--- src/rtl/mips_mem_arbiter.sv ---
// mips_mem_arbiter: shares one single-port byte-addressed memory between the
// CPU fetch port (read-only) and the data port (read/write with byte enables).
// One transaction at a time. Data wins ties unless fetch has been passed over
// STARVE_LIMIT times in a row.
//
// Ports:
//   clk, reset_n             clock, async active-low reset
//   i_req/i_addr             fetch request and byte address
//   i_gnt/i_rvalid/i_rdata   fetch grant pulse, read-valid pulse, fetched word
//   d_req/d_we/d_addr/d_be/d_wdata  data request fields
//   d_gnt/d_rvalid/d_rdata   data grant pulse, read-valid pulse, read word
//   mem_*                    memory command bus (registered); mem_data_out is
//                            the registered memory read data
//   busy                     high whenever the arbiter is not in IDLE
module mips_mem_arbiter #(
  parameter int unsigned STARVE_LIMIT = 4
) (
  input  logic        clk,
  input  logic        reset_n,
  input  logic        i_req,
  input  logic [31:0] i_addr,
  output logic        i_gnt,
  output logic        i_rvalid,
  output logic [31:0] i_rdata,
  input  logic        d_req,
  input  logic        d_we,
  input  logic [31:0] d_addr,
  input  logic [3:0]  d_be,
  input  logic [31:0] d_wdata,
  output logic        d_gnt,
  output logic        d_rvalid,
  output logic [31:0] d_rdata,
  output logic [31:0] mem_address,
  output logic        mem_wr_en,
  output logic        mem_read_en,
  output logic [3:0]  mem_byte_en,
  output logic [31:0] mem_data_in,
  input  logic [31:0] mem_data_out,
  output logic        busy
);

  localparam int unsigned STREAK_W = 4;

  typedef enum logic [1:0] {
    IDLE = 2'd0,
    CMD  = 2'd1,
    RESP = 2'd2
  } state_t;

  state_t                state_q, state_nxt;
  logic                  owner_d_q, owner_d_nxt;   // 1 = data port owns the bus
  logic                  is_wr_q, is_wr_nxt;
  logic [STREAK_W-1:0]   streak_q, streak_nxt;
  logic [31:0]           i_rdata_q, i_rdata_nxt;
  logic [31:0]           d_rdata_q, d_rdata_nxt;

  logic [31:0]           mem_address_nxt, mem_data_in_nxt;
  logic                  mem_wr_en_nxt, mem_read_en_nxt;
  logic [3:0]            mem_byte_en_nxt;
  logic                  i_gnt_nxt, d_gnt_nxt, i_rvalid_nxt, d_rvalid_nxt;
  logic                  busy_nxt;

  logic                  starved;
  logic                  fetch_wins;

  assign starved    = (streak_q == STREAK_W'(STARVE_LIMIT));
  assign fetch_wins = i_req && (!d_req || starved);

  // State and all registered outputs
  always_ff @(posedge clk or negedge reset_n) begin
    if (!reset_n) begin
      state_q     <= IDLE;
      owner_d_q   <= 1'b0;
      is_wr_q     <= 1'b0;
      streak_q    <= '0;
      i_rdata_q   <= '0;
      d_rdata_q   <= '0;
      mem_address <= '0;
      mem_wr_en   <= 1'b0;
      mem_read_en <= 1'b0;
      mem_byte_en <= '0;
      mem_data_in <= '0;
      i_gnt       <= 1'b0;
      d_gnt       <= 1'b0;
      i_rvalid    <= 1'b0;
      d_rvalid    <= 1'b0;
      busy        <= 1'b0;
    end else begin
      state_q     <= state_nxt;
      owner_d_q   <= owner_d_nxt;
      is_wr_q     <= is_wr_nxt;
      streak_q    <= streak_nxt;
      i_rdata_q   <= i_rdata_nxt;
      d_rdata_q   <= d_rdata_nxt;
      mem_address <= mem_address_nxt;
      mem_wr_en   <= mem_wr_en_nxt;
      mem_read_en <= mem_read_en_nxt;
      mem_byte_en <= mem_byte_en_nxt;
      mem_data_in <= mem_data_in_nxt;
      i_gnt       <= i_gnt_nxt;
      d_gnt       <= d_gnt_nxt;
      i_rvalid    <= i_rvalid_nxt;
      d_rvalid    <= d_rvalid_nxt;
      busy        <= busy_nxt;
    end
  end

  // Next-state logic
  always_comb begin
    state_nxt = state_q;
    unique case (state_q)
      IDLE:    if (i_req || d_req) state_nxt = CMD;
      CMD:     state_nxt = is_wr_q ? IDLE : RESP;
      RESP:    state_nxt = IDLE;
      default: state_nxt = IDLE;
    endcase
  end

  // Output / datapath next values
  always_comb begin
    owner_d_nxt     = owner_d_q;
    is_wr_nxt       = is_wr_q;
    streak_nxt      = streak_q;
    i_rdata_nxt     = i_rdata_q;
    d_rdata_nxt     = d_rdata_q;
    mem_address_nxt = mem_address;
    mem_data_in_nxt = mem_data_in;
    mem_byte_en_nxt = mem_byte_en;
    mem_wr_en_nxt   = 1'b0;
    mem_read_en_nxt = 1'b0;
    i_gnt_nxt       = 1'b0;
    d_gnt_nxt       = 1'b0;
    i_rvalid_nxt    = 1'b0;
    d_rvalid_nxt    = 1'b0;
    busy_nxt        = (state_nxt != IDLE);

    unique case (state_q)
      IDLE: begin
        if (!i_req) streak_nxt = '0;
        if (fetch_wins) begin
          owner_d_nxt     = 1'b0;
          is_wr_nxt       = 1'b0;
          streak_nxt      = '0;
          mem_address_nxt = i_addr;
          mem_read_en_nxt = 1'b1;
          mem_byte_en_nxt = 4'b1111;
          mem_data_in_nxt = '0;
          i_gnt_nxt       = 1'b1;
        end else if (d_req) begin
          owner_d_nxt     = 1'b1;
          is_wr_nxt       = d_we;
          mem_address_nxt = d_addr;
          mem_wr_en_nxt   = d_we;
          mem_read_en_nxt = !d_we;
          mem_byte_en_nxt = d_be;
          mem_data_in_nxt = d_we ? d_wdata : 32'h0;
          d_gnt_nxt       = 1'b1;
          // Count data wins only while fetch is actually waiting
          if (i_req && !starved) streak_nxt = streak_q + STREAK_W'(1);
        end
      end
      CMD: begin
        if (!is_wr_q) begin
          i_rvalid_nxt = !owner_d_q;
          d_rvalid_nxt = owner_d_q;
        end
      end
      RESP: begin
        // Latch the word so each port's rdata holds once RESP is over
        if (owner_d_q) d_rdata_nxt = mem_data_out;
        else           i_rdata_nxt = mem_data_out;
      end
      default: ;
    endcase
  end

  // Owner sees memory data directly during RESP; otherwise last captured word
  assign i_rdata = (state_q == RESP && !owner_d_q) ? mem_data_out : i_rdata_q;
  assign d_rdata = (state_q == RESP &&  owner_d_q) ? mem_data_out : d_rdata_q;

endmodule

--- config.mk ---
export PLATFORM = ihp-sg13g2
export DESIGN_NAME = mips_mem_arbiter
export DESIGN_NICKNAME = d
export VERILOG_FILES = /design/src/rtl/mips_mem_arbiter.sv
export SDC_FILE = /design/constraint.sdc
export NUM_CORES = 1
export LEC_CHECK = 0
export BUFFER_PORTS_ARGS = -buffer_cell sg13g2_buf_2
export CORE_ASPECT_RATIO = 0.8
export CORE_UTILIZATION = 51
export CTS_BUF_LIST = sg13g2_buf_8
export DETAILED_ROUTE_END_ITERATION = 6
export PLACE_DENSITY = 0.87
export SLEW_MARGIN = 20
export SYNTH_ARGS = -nofsm -noshare
export SYNTH_HDL_FRONTEND = slang
export SYNTH_SLANG_ARGS = --single-unit
--- constraint.sdc ---
create_clock -name clk -period 1.6 [get_ports clk]
set_input_delay 0.48 -clock clk [delete_from_list [all_inputs] [get_ports clk]]
set_output_delay 0.48 -clock clk [all_outputs]
set_load 0.01 [all_outputs]
# Word level (Yosys, flattened, before mapping)
# Index checks and enable logic that the tools add are counted.
[totals]
register_bits = 147
latch_bits = 0
mem_bits_rw = 0
mem_bits_ro = 0
in_bits = 137
out_inout_bits = 139
wordCells = 72
memories = 0
[op_classes]
addsub = 1
multipliers = 0
div = 0
n_lt_le_gt_ge = 0
n_eq_ne = 3
n_shift = 0
n_mux = 35
n_bitwise = 1
reduce_logical = 16
[op_table]
columns = ["operator", "count"]
rows = [
  ["$mux 32", 7],
  ["$mux 4", 6],
  ["$mux 1", 19],
  ["$reduce_and 2->1", 3],
  ["$add 4x1->4 const B", 1],
  ["$eq 4x3->1 const B", 1],
  ["$logic_and 1x1->1", 4],
  ["$logic_not 1->1", 4],
  ["$mux 2", 2],
  ["$pmux 2 s2", 1],
  ["$reduce_bool 2->1", 2],
  ["$eq 2x1->1 const B", 1],
  ["$eq 2x2->1 const B", 1],
  ["$logic_not 2->1", 1],
  ["$logic_or 1x1->1", 2],
  ["$not 1->1", 1],
]

# Longest topological paths before layout
# Gate-level depths: netlist (run 1).
[logic_depth]
depth_word = 6
ltp_mapped = 8

# Worst setup path after synthesis (run 1)
# OpenSTA, ideal clock, no wires.
[synth_path]
kind = "register to output"
from = "register state_q[1]"
to = "output port i_rdata[10]"
arrival_ps = 814
setup_slack_ps = 306
stages_incl_launch_ff = 5
n_path_buf = 1
path_cell_list = "dfrbpq_1 -> inv_1 -> nor3_2 -> buf_8 -> mux2_1"
[synth_via]
elab_chain_len = 3
[synth_lines]
columns = ["item", "line", "rtl"]
rows = [
  ["start, declared", "50", "state_t state_q, state_nxt;"],
  ["start signal, assigned", "89", "state_q <= state_nxt;"],
  ["$eq 2x2->1", "178", "assign i_rdata = (state_q == RESP && !owner_d_q) ? mem_data_out : i_rdata_q;"],
  ["$logic_and 1x1->1", "178", ""],
  ["$mux 32", "178", ""],
  ["end, declared", "24", "output logic [31:0] i_rdata,"],
]
# Every way passes these cells.

# Final worst setup path (run 1)
[layout_path]
from = "register state_q[1]"
to = "output port i_rdata[16]"
# The elaborated chain is that of the path after synthesis.

==> results of run 1 <==
how the worst min path moves through the flow:
| stage | startpoint | to | slack (ps) | cells after the start |
|---|---|---|---|---|
| 2_1_floorplan | is_wr_q$_DFFE_PN0P_ | is_wr_q$_DFFE_PN0P_ | 280 | 2 |
| 3_3_place_gp | mem_data_in[20]$_DFFE_PN0P_ | mem_data_in[20]$_DFFE_PN0P_ | 270 | 2 |
| 3_5_place_dp | mem_data_in[20]$_DFFE_PN0P_ | mem_data_in[20]$_DFFE_PN0P_ | 280 | 2 |
| 4_1_cts | mem_data_in[0]$_DFFE_PN0P_ | mem_data_in[0]$_DFFE_PN0P_ | 290 | 2 |
| 5_1_grt | mem_data_in[29]$_DFFE_PN0P_ | mem_data_in[29]$_DFFE_PN0P_ | 300 | 2 |
| 6_report | mem_data_in[17]$_DFFE_PN0P_ | mem_data_in[17]$_DFFE_PN0P_ | 280 | 2 |
per-layer routing:
layer | vias to the layer above | GRT usage (%) | wire, um
Metal5 | - | 0 | 0
Metal4 | 0 | 0.0652 | 780
Metal3 | 126 | 16.9 | 12900
Metal2 | 2671 | 27.6 | 16900
Metal1 | 2882 | - | -
tightest hold or removal path, delay by kind of cell, from the launching register on:
family / cells / cell delay, ps
AO/OA/AOI/OAI: 1 / 40
flip-flops: 1 / 170
AND/OR/NAND/NOR: 1 / 40
final cells by class:
class | count | area share [%]
Clock buffer | 49 | 7.12
Clock inverter | 13 | 0.436
Inverter | 48 | 1.63
Multi-Input combinational cell | 305 | 21.6
Sequential cell | 147 | 44.4
Timing Repair Buffer | 428 | 24.9
through the flow:
stage | std cells | instance area [um2] | worst slack, ps | util (%)
2_1_floorplan | 543 | 11700 | 306 | -
3_3_place_gp | 867 | 14300 | 22.6 | 64.0
3_5_place_dp | 867 | 14300 | -27.6 | 64.0
4_1_cts | 958 | 15900 | -69.4 | 71.1
5_1_grt | 990 | 16200 | -188 | 72.6
6_report | 990 | 16200 | -106 | 72.6
power breakdown:
part / switching (mW) / internal (mW) / total (mW)
combinational: 2.58 / 2.56 / 5.14
clock: 1.19 / 2.26 / 3.45
sequential: 0.517 / 7.32 / 7.83
registers in the layout (all words and copies together) (netlist names), 2 cells and up:
register and flops:
d_rdata_q 32, i_rdata_q 32, mem_address 32, streak_q 4, state_q 2, mem_byte_en 4, mem_data_in 32
cell families after synthesis:
family	Yosys count	share of synthesized area (%)
AO/OA/AOI/OAI	142	11.7
AND/OR/NAND/NOR	99	8.23
buffers and inverters	91	8.73
flip-flops	147	61.4
multiplexers	64	9.91
timing repair:
action,in CTS,in global routing
hold endpoints to repair,0,0
endpoints found under the setup margin,64,63
gates resized for setup,13,10
setup buffers,29,34
pin swaps,1,1
placed cells by master (no fill, tap or decap), drive strengths merged:
cell    Yosys  final
and2        3      3
a21o        2      2
buf        43    477
inv        48     61
or3         1      1
mux2       64     64
nand4       2      2
or4         1      1
or2         2      2
dfrbpq    147    147
nor2b       1      1
nand3b      1      1
a22oi      36     36
nand3       3      3
a21oi       4      4
nor2        5      5
o21ai     100    100
nor3        5      5
and3       32     32
nand2      41     41
nand2b      2      2
==> impl_metrics.yaml, run 1 <==
sta:
  setup_violations: 49
  finClkSkew_ps: 10.1
  hold_viol: 0
  fin_setup_tns_ps: -2160
  slew_viol_final: 0
  maxSlewHeadroom_pct: 88.2
  fmax_ghz: 0.586
  worst_slew_pin_slew_ps: 296
  fin_ws_ps: -106
  rsz0062_at_grt: "true"
  min_period_over_period_pct: 107
  period_minus_slack_ps: 1710
  hold_ws_ps: 281
  drv_fanout: 1
clocking:
  cts_tree: "built"
  cts.sink_count: 147
  clk_pin_slew_ps: 20
  cts_htree_levels: 5
  cts_buffer_depth: 3
  cts_made_buffers: 49
  clock-root-buffer: "buf_8"
  hold_buffers: 0
  clkLatencyLatePin_ps: 300
drt:
  postRouteAntennaNets: 0
  routed_wl_um: 30700
  via_per_inst: 5.74
  drt_pass1_iterations: 4
  drc: 0
  wl_per_cell_um: 31.0
  drt_iter0_drc: 232
  via_count: 5679
logic_synthesis:
  synth_top_area_share_pct: 61.4
  synth.distinct_cells: 31
  synthFlopType: "dfrbpq_1"
  synthCells: 543
  ys_top_cells_by_count: "dfrbpq_1, o21ai_1, mux2_1"
  synth_seq_cells: 147
  syn_area_mm2: 0.0117
  synth_top_area_cell: "dfrbpq_1"
  yosysSeqAreaShare_pct: 61.4
  synth_nets: 680
  synth.area.top_cells: "dfrbpq_1, mux2_1, o21ai_1"
  yosysWarnings: 1
  synth.avg_cell_area_um2: 21.6
  synth_most_common_cell: "dfrbpq_1"
global_routing:
  grt_util_all_layers_pct: 10.8
  grt_max_degree: 17
  antenna_found_initial: 0
  grt_pass1_wl_um: 42600
  overflow: 0
  grt_pass1_vias: 5839
floorplanning:
  num_rows: 35
  die_y_um: 171
  initial_core_util_pct: 52.5
  core_mm2: 0.0224
  die_area_mm2: 0.0349
  taps: 0
  ios: 276
  die_w_um: 205
worst_hold_path:
  hold_path_class: "reg2reg"
setup_path:
  cp-end-kind: "primary output"
  cp-endpoint: "i_rdata[16]"
  slowest_stage: "mux2_1"
  critPathTopFamily: "buffers and inverters"
  path_max_fanout: 8
  startpoint: "state_q[1]$_DFF_PN0_"
  r2r_setup_slack_ps: -20
  critPathRequiredTime_ps: 1120
  r2r_cells: 16
  max_stage_delay_ps: 180
  reg2reg_to: "d_rdata_q[9]$_DFFE_PN0P_"
  path_buf_inv: 6
  crit_chain: "buf_2 > inv_2 > nor3_2 > buf_8 > buf_16 > buf_16 > mux2_1 > buf_2"
  start_kind: "flop"
  rr_startpoint: "state_q[1]$_DFF_PN0_"
  cp.depth: 8
  worstSetupPathType: "reg2out"
  worstPathArrival_ps: 1230
final_layout:
  layout-drive-gt1-share_pct: 38.7
  regArea_mm2: 0.00720
  area_growth_pct: 38.5
  nets: 1116
  fillers: 922
  antenna-diode-count: 0
  multi_input_area_mm2: 0.00350
place:
  place_congestion: 0.594
  hpwl_um: 22500
  io_buffers: 275
power_and_ir_drop:
  ir_drop_v: 0.0121
  total_power_mw: 16.4
  p_leak_nw: 533
  powerDensity_mw_per_mm2: 1010
flow_run:
  drv_cap: 0
status:
  violations: "max-fanout violations, negative setup slack"
  status: "finished with violations"
Note: power is estimated with default switching activity, not from simulation.
==> inputs of run 2 (changes only) <==
Settings changed: ABC_AREA from default to 1, PLACE_DENSITY 0.87 to 0.86.
==> run 2 against run 1 <==
Compared with the run above:
- critical path depth unchanged
- the flow still finishes with violations (max-fanout violations, negative setup slack)
- design area up 6.5%
- largest cell class unchanged
- utilization up 4.0 points
- setup slack worse by 69 ps
- flip-flop and latch count unchanged
- first-iteration DRC count up 59%
==> impl_metrics.yaml, run 2 <==
setup_path:
  worstPathArrival_ps: 1300
  reg2reg_to: "i_rdata_q[30]$_DFFE_PN0P_"
  rr_startpoint: "state_q[1]$_DFF_PN0_"
  r2r_cells: 18
  cp-end-kind: "primary output"
  critPathTopFamily: "buffers and inverters"
  path_max_fanout: 8
  r2r_setup_slack_ps: -130
  max_stage_delay_ps: 190
  startpoint: "state_q[1]$_DFF_PN0_"
  start_kind: "flop"
  path_buf_inv: 5
  crit_chain: "inv_4 > nor2_2 > nand2_2 > buf_2 > buf_16 > buf_16 > o21ai_1 > buf_2"
  worstSetupPathType: "reg2out"
  slowest_stage: "dfrbpq_2"
  critPathRequiredTime_ps: 1120
global_routing:
  grt_util_all_layers_pct: 11.5
  grt_pass1_wl_um: 46600
  grt_max_degree: 17
  overflow: 0
  grt_pass1_vias: 6701
  antenna_found_initial: 0
final_layout:
  area_growth_pct: 45.3
  finish.utilization_pct: 76.7
  fin_area_mm2: 0.0173
  layout_common_cells: "buf_2, nand2_1, dfrbpq_1"
  layout-drive-gt1-share_pct: 32.5
  nets: 1345
  antenna-diode-count: 0
  finalNonFillerCells: 1219
  layout_commonest_cell: "buf_2"
floorplanning:
  die_y_um: 172
  die_area_mm2: 0.0353
  ios: 276
  taps: 0
  die_w_um: 206
  core_mm2: 0.0225
  initial_core_util_pct: 52.8
  num_rows: 35
place:
  dpl-instance-area_mm2: 0.0148
  hpwl_um: 23400
  dp_cells: 1078
  io_buffers: 275
  place_congestion: 0.569
logic_synthesis:
  synth.distinct_cells: 21
  synth_compound_area_share_pct: 5.86
  synth.area.top_cells: "dfrbpq_1, nand2_1, o21ai_1"
  synth_nets: 875
  ys_top_cells_by_count: "nand2_1, dfrbpq_1, inv_1"
  muxShareOfSynthArea_pct: 0.153
  syn_area_mm2: 0.0119
  synthXorXnorAreaFrac_pct: 0.122
  yosysWarnings: 1
  synthFlopType: "dfrbpq_1"
  synth.avg_cell_area_um2: 16.1
  synth_top_area_share_pct: 60.5
  synth_most_common_cell: "nand2_1"
  synthCells: 738
  synth_seq_cells: 147
  synth_top_area_cell: "dfrbpq_1"
  yosysSeqAreaShare_pct: 60.5
  synth_comb_area_leader: "simple AND/OR/NAND/NOR gates"
  synthSimpleGateAreaFrac_pct: 23.5
status:
  status: "finished with violations"
  violations: "max-fanout violations, negative setup slack"
power_and_ir_drop:
  p_leak_nw: 480
  ir_drop_v: 0.0206
  powerDensity_mw_per_mm2: 946
drt:
  drt_iter0_drc: 370
  drc: 0
  via_per_inst: 5.51
  drt_pass1_iterations: 4
  via_count: 6721
  wl_per_cell_um: 26.8
  postRouteAntennaNets: 0
  routed_wl_um: 32700
sta:
  slew_viol_final: 0
  min_period_over_period_pct: 111
  period_minus_slack_ps: 1780
  hold_viol: 0
  fin_ws_ps: -175
  setup_violations: 59
  worst_slew_pin_slew_ps: 231
  fmax_ghz: 0.563
  drv_fanout: 1
  rsz0062_at_grt: "true"
  maxSlewHeadroom_pct: 90.8
  finClkSkew_ps: 7.69
flow_run:
  drv_cap: 0
clocking:
  cts_made_buffers: 49
  clock-root-buffer: "buf_8"
  clkLatencyLatePin_ps: 300
  cts.sink_count: 147
  cts_buffer_depth: 3
  cts_tree: "built"
  cts_htree_levels: 5
  clk_pin_slew_ps: 20
worst_hold_path:
  hold-path-endpoint: "state_q[1]$_DFF_PN0_"
  worstHoldStart: "is_wr_q$_DFFE_PN0P_"
  hold-path-cell-count: 1
  hold_path_class: "reg2reg"
## run 2: cell count changes after synthesis, sizes merged, moves of 5 or more
cell | previous run | this run
inv | 48 | 116
nand2 | 41 | 237
a22oi | 36 | 1
o21ai | 100 | 69
nand3 | 3 | 67
buf | 43 | 48
mux2 | 64 | 1
nor2 | 5 | 11
and3 | 32 | 0
nand4 | 2 | 32
## run 2: worst reg2reg max path: stages, from the launching register on
cell and delay, ps:
dfrbpq_2 190, inv_4 30, nor2_2 90, nand2_2 120
buf_8 130, buf_16 80, o21ai_1 130, buf_1 110
buf_1 70, buf_1 60, buf_1 70, buf_1 70
buf_1 70, buf_2 70, buf_2 60, buf_2 60
buf_2 60, buf_2 60, buf_2 60
## run 2: metal layers
metal	track usage, %	routed length [um]
Metal5	0	0
Metal4	0.295	1140
Metal3	17.6	13600
Metal2	29.7	17900
## run 2: area by class of cell
type | instances | area (um2)
multi-input cells | 427 | 3550
clock inverters | 13 | 70.8
clock buffers | 49 | 1160
repair buffers | 467 | 4660
flip-flops and latches | 147 | 7200
inverters | 116 | 646
fillers | 932 | 5260
## run 2: metrics by stage
step / hold WS [ps] / total power, mW / TNS (ps) / worst slack [ps]
finish: 280 / 16.4 / -4990 / -175
global route: 297 / 17.1 / -9930 / -233
detailed placement: 251 / 11.9 / 0 / 84.0
global placement: 251 / 11.8 / 0 / 187
CTS: 272 / 15.8 / -1770 / -57.3
floorplan: 243 / 9.63 / 0 / 388
## run 2: what timing repair did
action | 4_1_cts | 5_1_grt
endpoints found under the setup margin | 64 | 66
pin swaps | 28 | 42
endpoints found under the hold margin | 0 | 0
resized for setup | 43 | 41
setup buffers | 53 | 33
hold buffers | 0 | 0
## run 2: kinds of logic (layout without fill, tap and decap cells)
kind of cell | count (synthesis) | in the layout
AO/OA/AOI/OAI | 76 | 76
AND/OR/NAND/NOR | 349 | 349
flip-flops | 147 | 147
buffers and inverters | 164 | 645
multiplexers | 1 | 1
XOR/XNOR | 1 | 1
## run 2: how the worst max path moves through the flow
| stage | endpoint | slack (ps) | depth (start not counted) |
|---|---|---|---|
| after detailed placement | i_rdata[15] | 80 | 8 |
| after global routing | d_rdata[25] | -230 | 7 |
| after global placement | i_rdata[30] | 190 | 7 |
| after CTS | d_rdata[10] | -60 | 7 |
| after floorplan | d_rdata[11] | 390 | 6 |
| final | i_rdata[9] | -180 | 8 |
## run 2: where the power goes
| part | internal [mW] | switching [mW] |
|---|---|---|
| Sequential | 7.31 | 0.487 |
| Combinational | 2.38 | 2.74 |
| Clock | 2.26 | 1.18 |
| Total | 12.0 | 4.40 |
==> inputs of run 3 (changes only) <==
Settings changed: CORE_UTILIZATION 51 to 50, CTS_BUF_LIST sg13g2_buf_8 to default, PLACE_DENSITY 0.86 to 0.85, TNS_END_PERCENT from default to 5.
==> run 3 against run 2 <==
Compared with the run above:
- the flow still finishes with violations (max-fanout violations, negative setup slack)
- flip-flop and latch count stayed put
- critical path type unchanged
- sequential power hardly changed
- sequential share of layout area is 0.14 points lower
==> impl_metrics.yaml, run 3 (same netlist as run 2, synthesis figures left out) <==
status:
  status: "finished with violations"
  violations: "max-fanout violations, negative setup slack"
drt:
  wl_metal4_um: 1650
  via_count: 6587
  routed_wl_um: 31900
  drc: 0
  postRouteAntennaNets: 0
  via_per_inst: 5.52
  wl_per_cell_um: 26.8
  wl_metal3_um: 12700
  wl_metal2_um: 17500
  drt_pass1_iterations: 4
  drt_iter0_drc: 345
  highest_layer: "Metal4"
final_layout:
  fin_area_mm2: 0.0173
  layout_commonest_cell: "buf_2"
  layout-drive-gt1-share_pct: 33.2
  fillers: 1013
  nets: 1319
  area_growth_pct: 45.8
  finalNonFillerCells: 1193
  layout_common_cells: "buf_2, nand2_1, dfrbpq_1"
  multi_input_area_mm2: 0.00354
  regArea_mm2: 0.00720
  antenna-diode-count: 0
setup_path:
  slowest_stage: "dfrbpq_1"
  cp.depth: 8
  rr_startpoint: "state_q[0]$_DFF_PN0_"
  reg2reg_to: "i_rdata_q[19]$_DFFE_PN0P_"
  critPathRequiredTime_ps: 1120
  worstPathArrival_ps: 1330
  path_buf_inv: 5
  r2r_setup_slack_ps: -100
  start_kind: "flop"
  r2r_cells: 17
  critPathTopFamily: "buffers and inverters"
  worstSetupPathType: "reg2out"
  cp-end-kind: "primary output"
  crit_top_cell: "buf_16"
  cp-endpoint: "i_rdata[30]"
  crit_chain: "nor2_2 > nand2_2 > buf_8 > buf_16 > buf_16 > o21ai_1 > buf_1 > buf_2"
  startpoint: "state_q[0]$_DFF_PN0_"
  max_stage_delay_ps: 210
  path_max_fanout: 4
global_routing:
  overflow: 0
  grt_pass1_wl_um: 48100
  grt_max_degree: 17
  grt_pass1_vias: 6789
  antenna_found_initial: 0
  grt_util_all_layers_pct: 11.7
floorplanning:
  taps: 0
  num_rows: 36
  die_w_um: 207
  core_mm2: 0.0234
  initial_core_util_pct: 50.9
  die_y_um: 173
  ios: 276
  die_area_mm2: 0.0359
sta:
  finClkSkew_ps: 8.66
  fin_setup_tns_ps: -7640
  fmax_ghz: 0.552
  maxSlewHeadroom_pct: 90.3
  fin_ws_ps: -210
  worst_slew_pin_slew_ps: 244
  hold_viol: 0
  min_period_over_period_pct: 113
  drv_fanout: 1
  rsz0062_at_grt: "true"
  slew_viol_final: 0
  period_minus_slack_ps: 1810
  hold_ws_ps: 272
  setup_violations: 65
place:
  place_congestion: 0.570
  dp_cells: 1073
  dpl-instance-area_mm2: 0.0148
  io_buffers: 275
  hpwl_um: 23700
clocking:
  cts_htree_levels: 5
  cts_tree: "built"
  cts_buffer_depth: 3
  cts.sink_count: 147
  hold_buffers: 0
  cts_made_buffers: 49
  clock-root-buffer: "buf_8"
  clk_pin_slew_ps: 30
  clkLatencyLatePin_ps: 370
power_and_ir_drop:
  powerDensity_mw_per_mm2: 977
  p_leak_nw: 532
  ir_drop_v: 0.0184
worst_hold_path:
  worstHoldStart: "is_wr_q$_DFFE_PN0P_"
  hold_path_class: "reg2reg"
  hold-path-cell-count: 1
flow_run:
  drv_cap: 0
[run 3: changes by cell type in the layout (fill, tap and decap cells not counted)]
cell	previous run	this run
nand2_1	227	230
buf_2	297	293
inv_1	123	122
nand2_2	10	7
inv_4	1	2
buf_4	2	6
buf_8	65	58
buf_16	12	21
buf_1	140	112
[run 3: how the worst min path moves through the flow]
stage	end	slack [ps]
after floorplan	state_q[1]$_DFF_PN0_	240
after global placement	i_rvalid$_DFF_PN0_	250
after detailed placement	i_rvalid$_DFF_PN0_	260
after CTS	mem_byte_en[0]$_DFFE_PN0P_	270
after global routing	mem_byte_en[0]$_DFFE_PN0P_	270
final	state_q[1]$_DFF_PN0_	270
[run 3: metrics by stage]
stage	power, mW	util (%)	setup slack [ps]
after floorplan	9.63	-	388
after global placement	11.8	63.2	150
after detailed placement	11.9	63.2	95.2
after CTS	16.8	73.7	-139
after global routing	17.7	74.2	-291
final	16.9	74.2	-210
[run 3: area by class of cell]
| type | count | area share [%] |
|---|---|---|
| flip-flops and latches | 147 | 41.5 |
| repair buffers | 441 | 25.2 |
| multi-input cells | 427 | 20.4 |
| clock buffers | 49 | 8.67 |
| inverters | 116 | 3.76 |
| clock inverters | 13 | 0.408 |
[run 3: timing repair]
item	CTS	global route
pin swaps	15	14
resized for setup	54	24
setup endpoints to repair	64	146
setup buffers	66	16
[run 3: per-layer routing]
layer / GRT usage [%] / vias up
Metal3: 16.9 / 194
Metal5: 0 / -
Metal1: - / 3336
Metal4: 1.01 / 0
Metal2: 30.2 / 3057
[run 3: report_power, final]
| part | switching (mW) | total (mW) | internal [mW] |
|---|---|---|---|
| clock network | 1.33 | 4.31 | 2.98 |
| logic | 2.60 | 4.86 | 2.25 |
| registers | 0.471 | 7.78 | 7.31 |
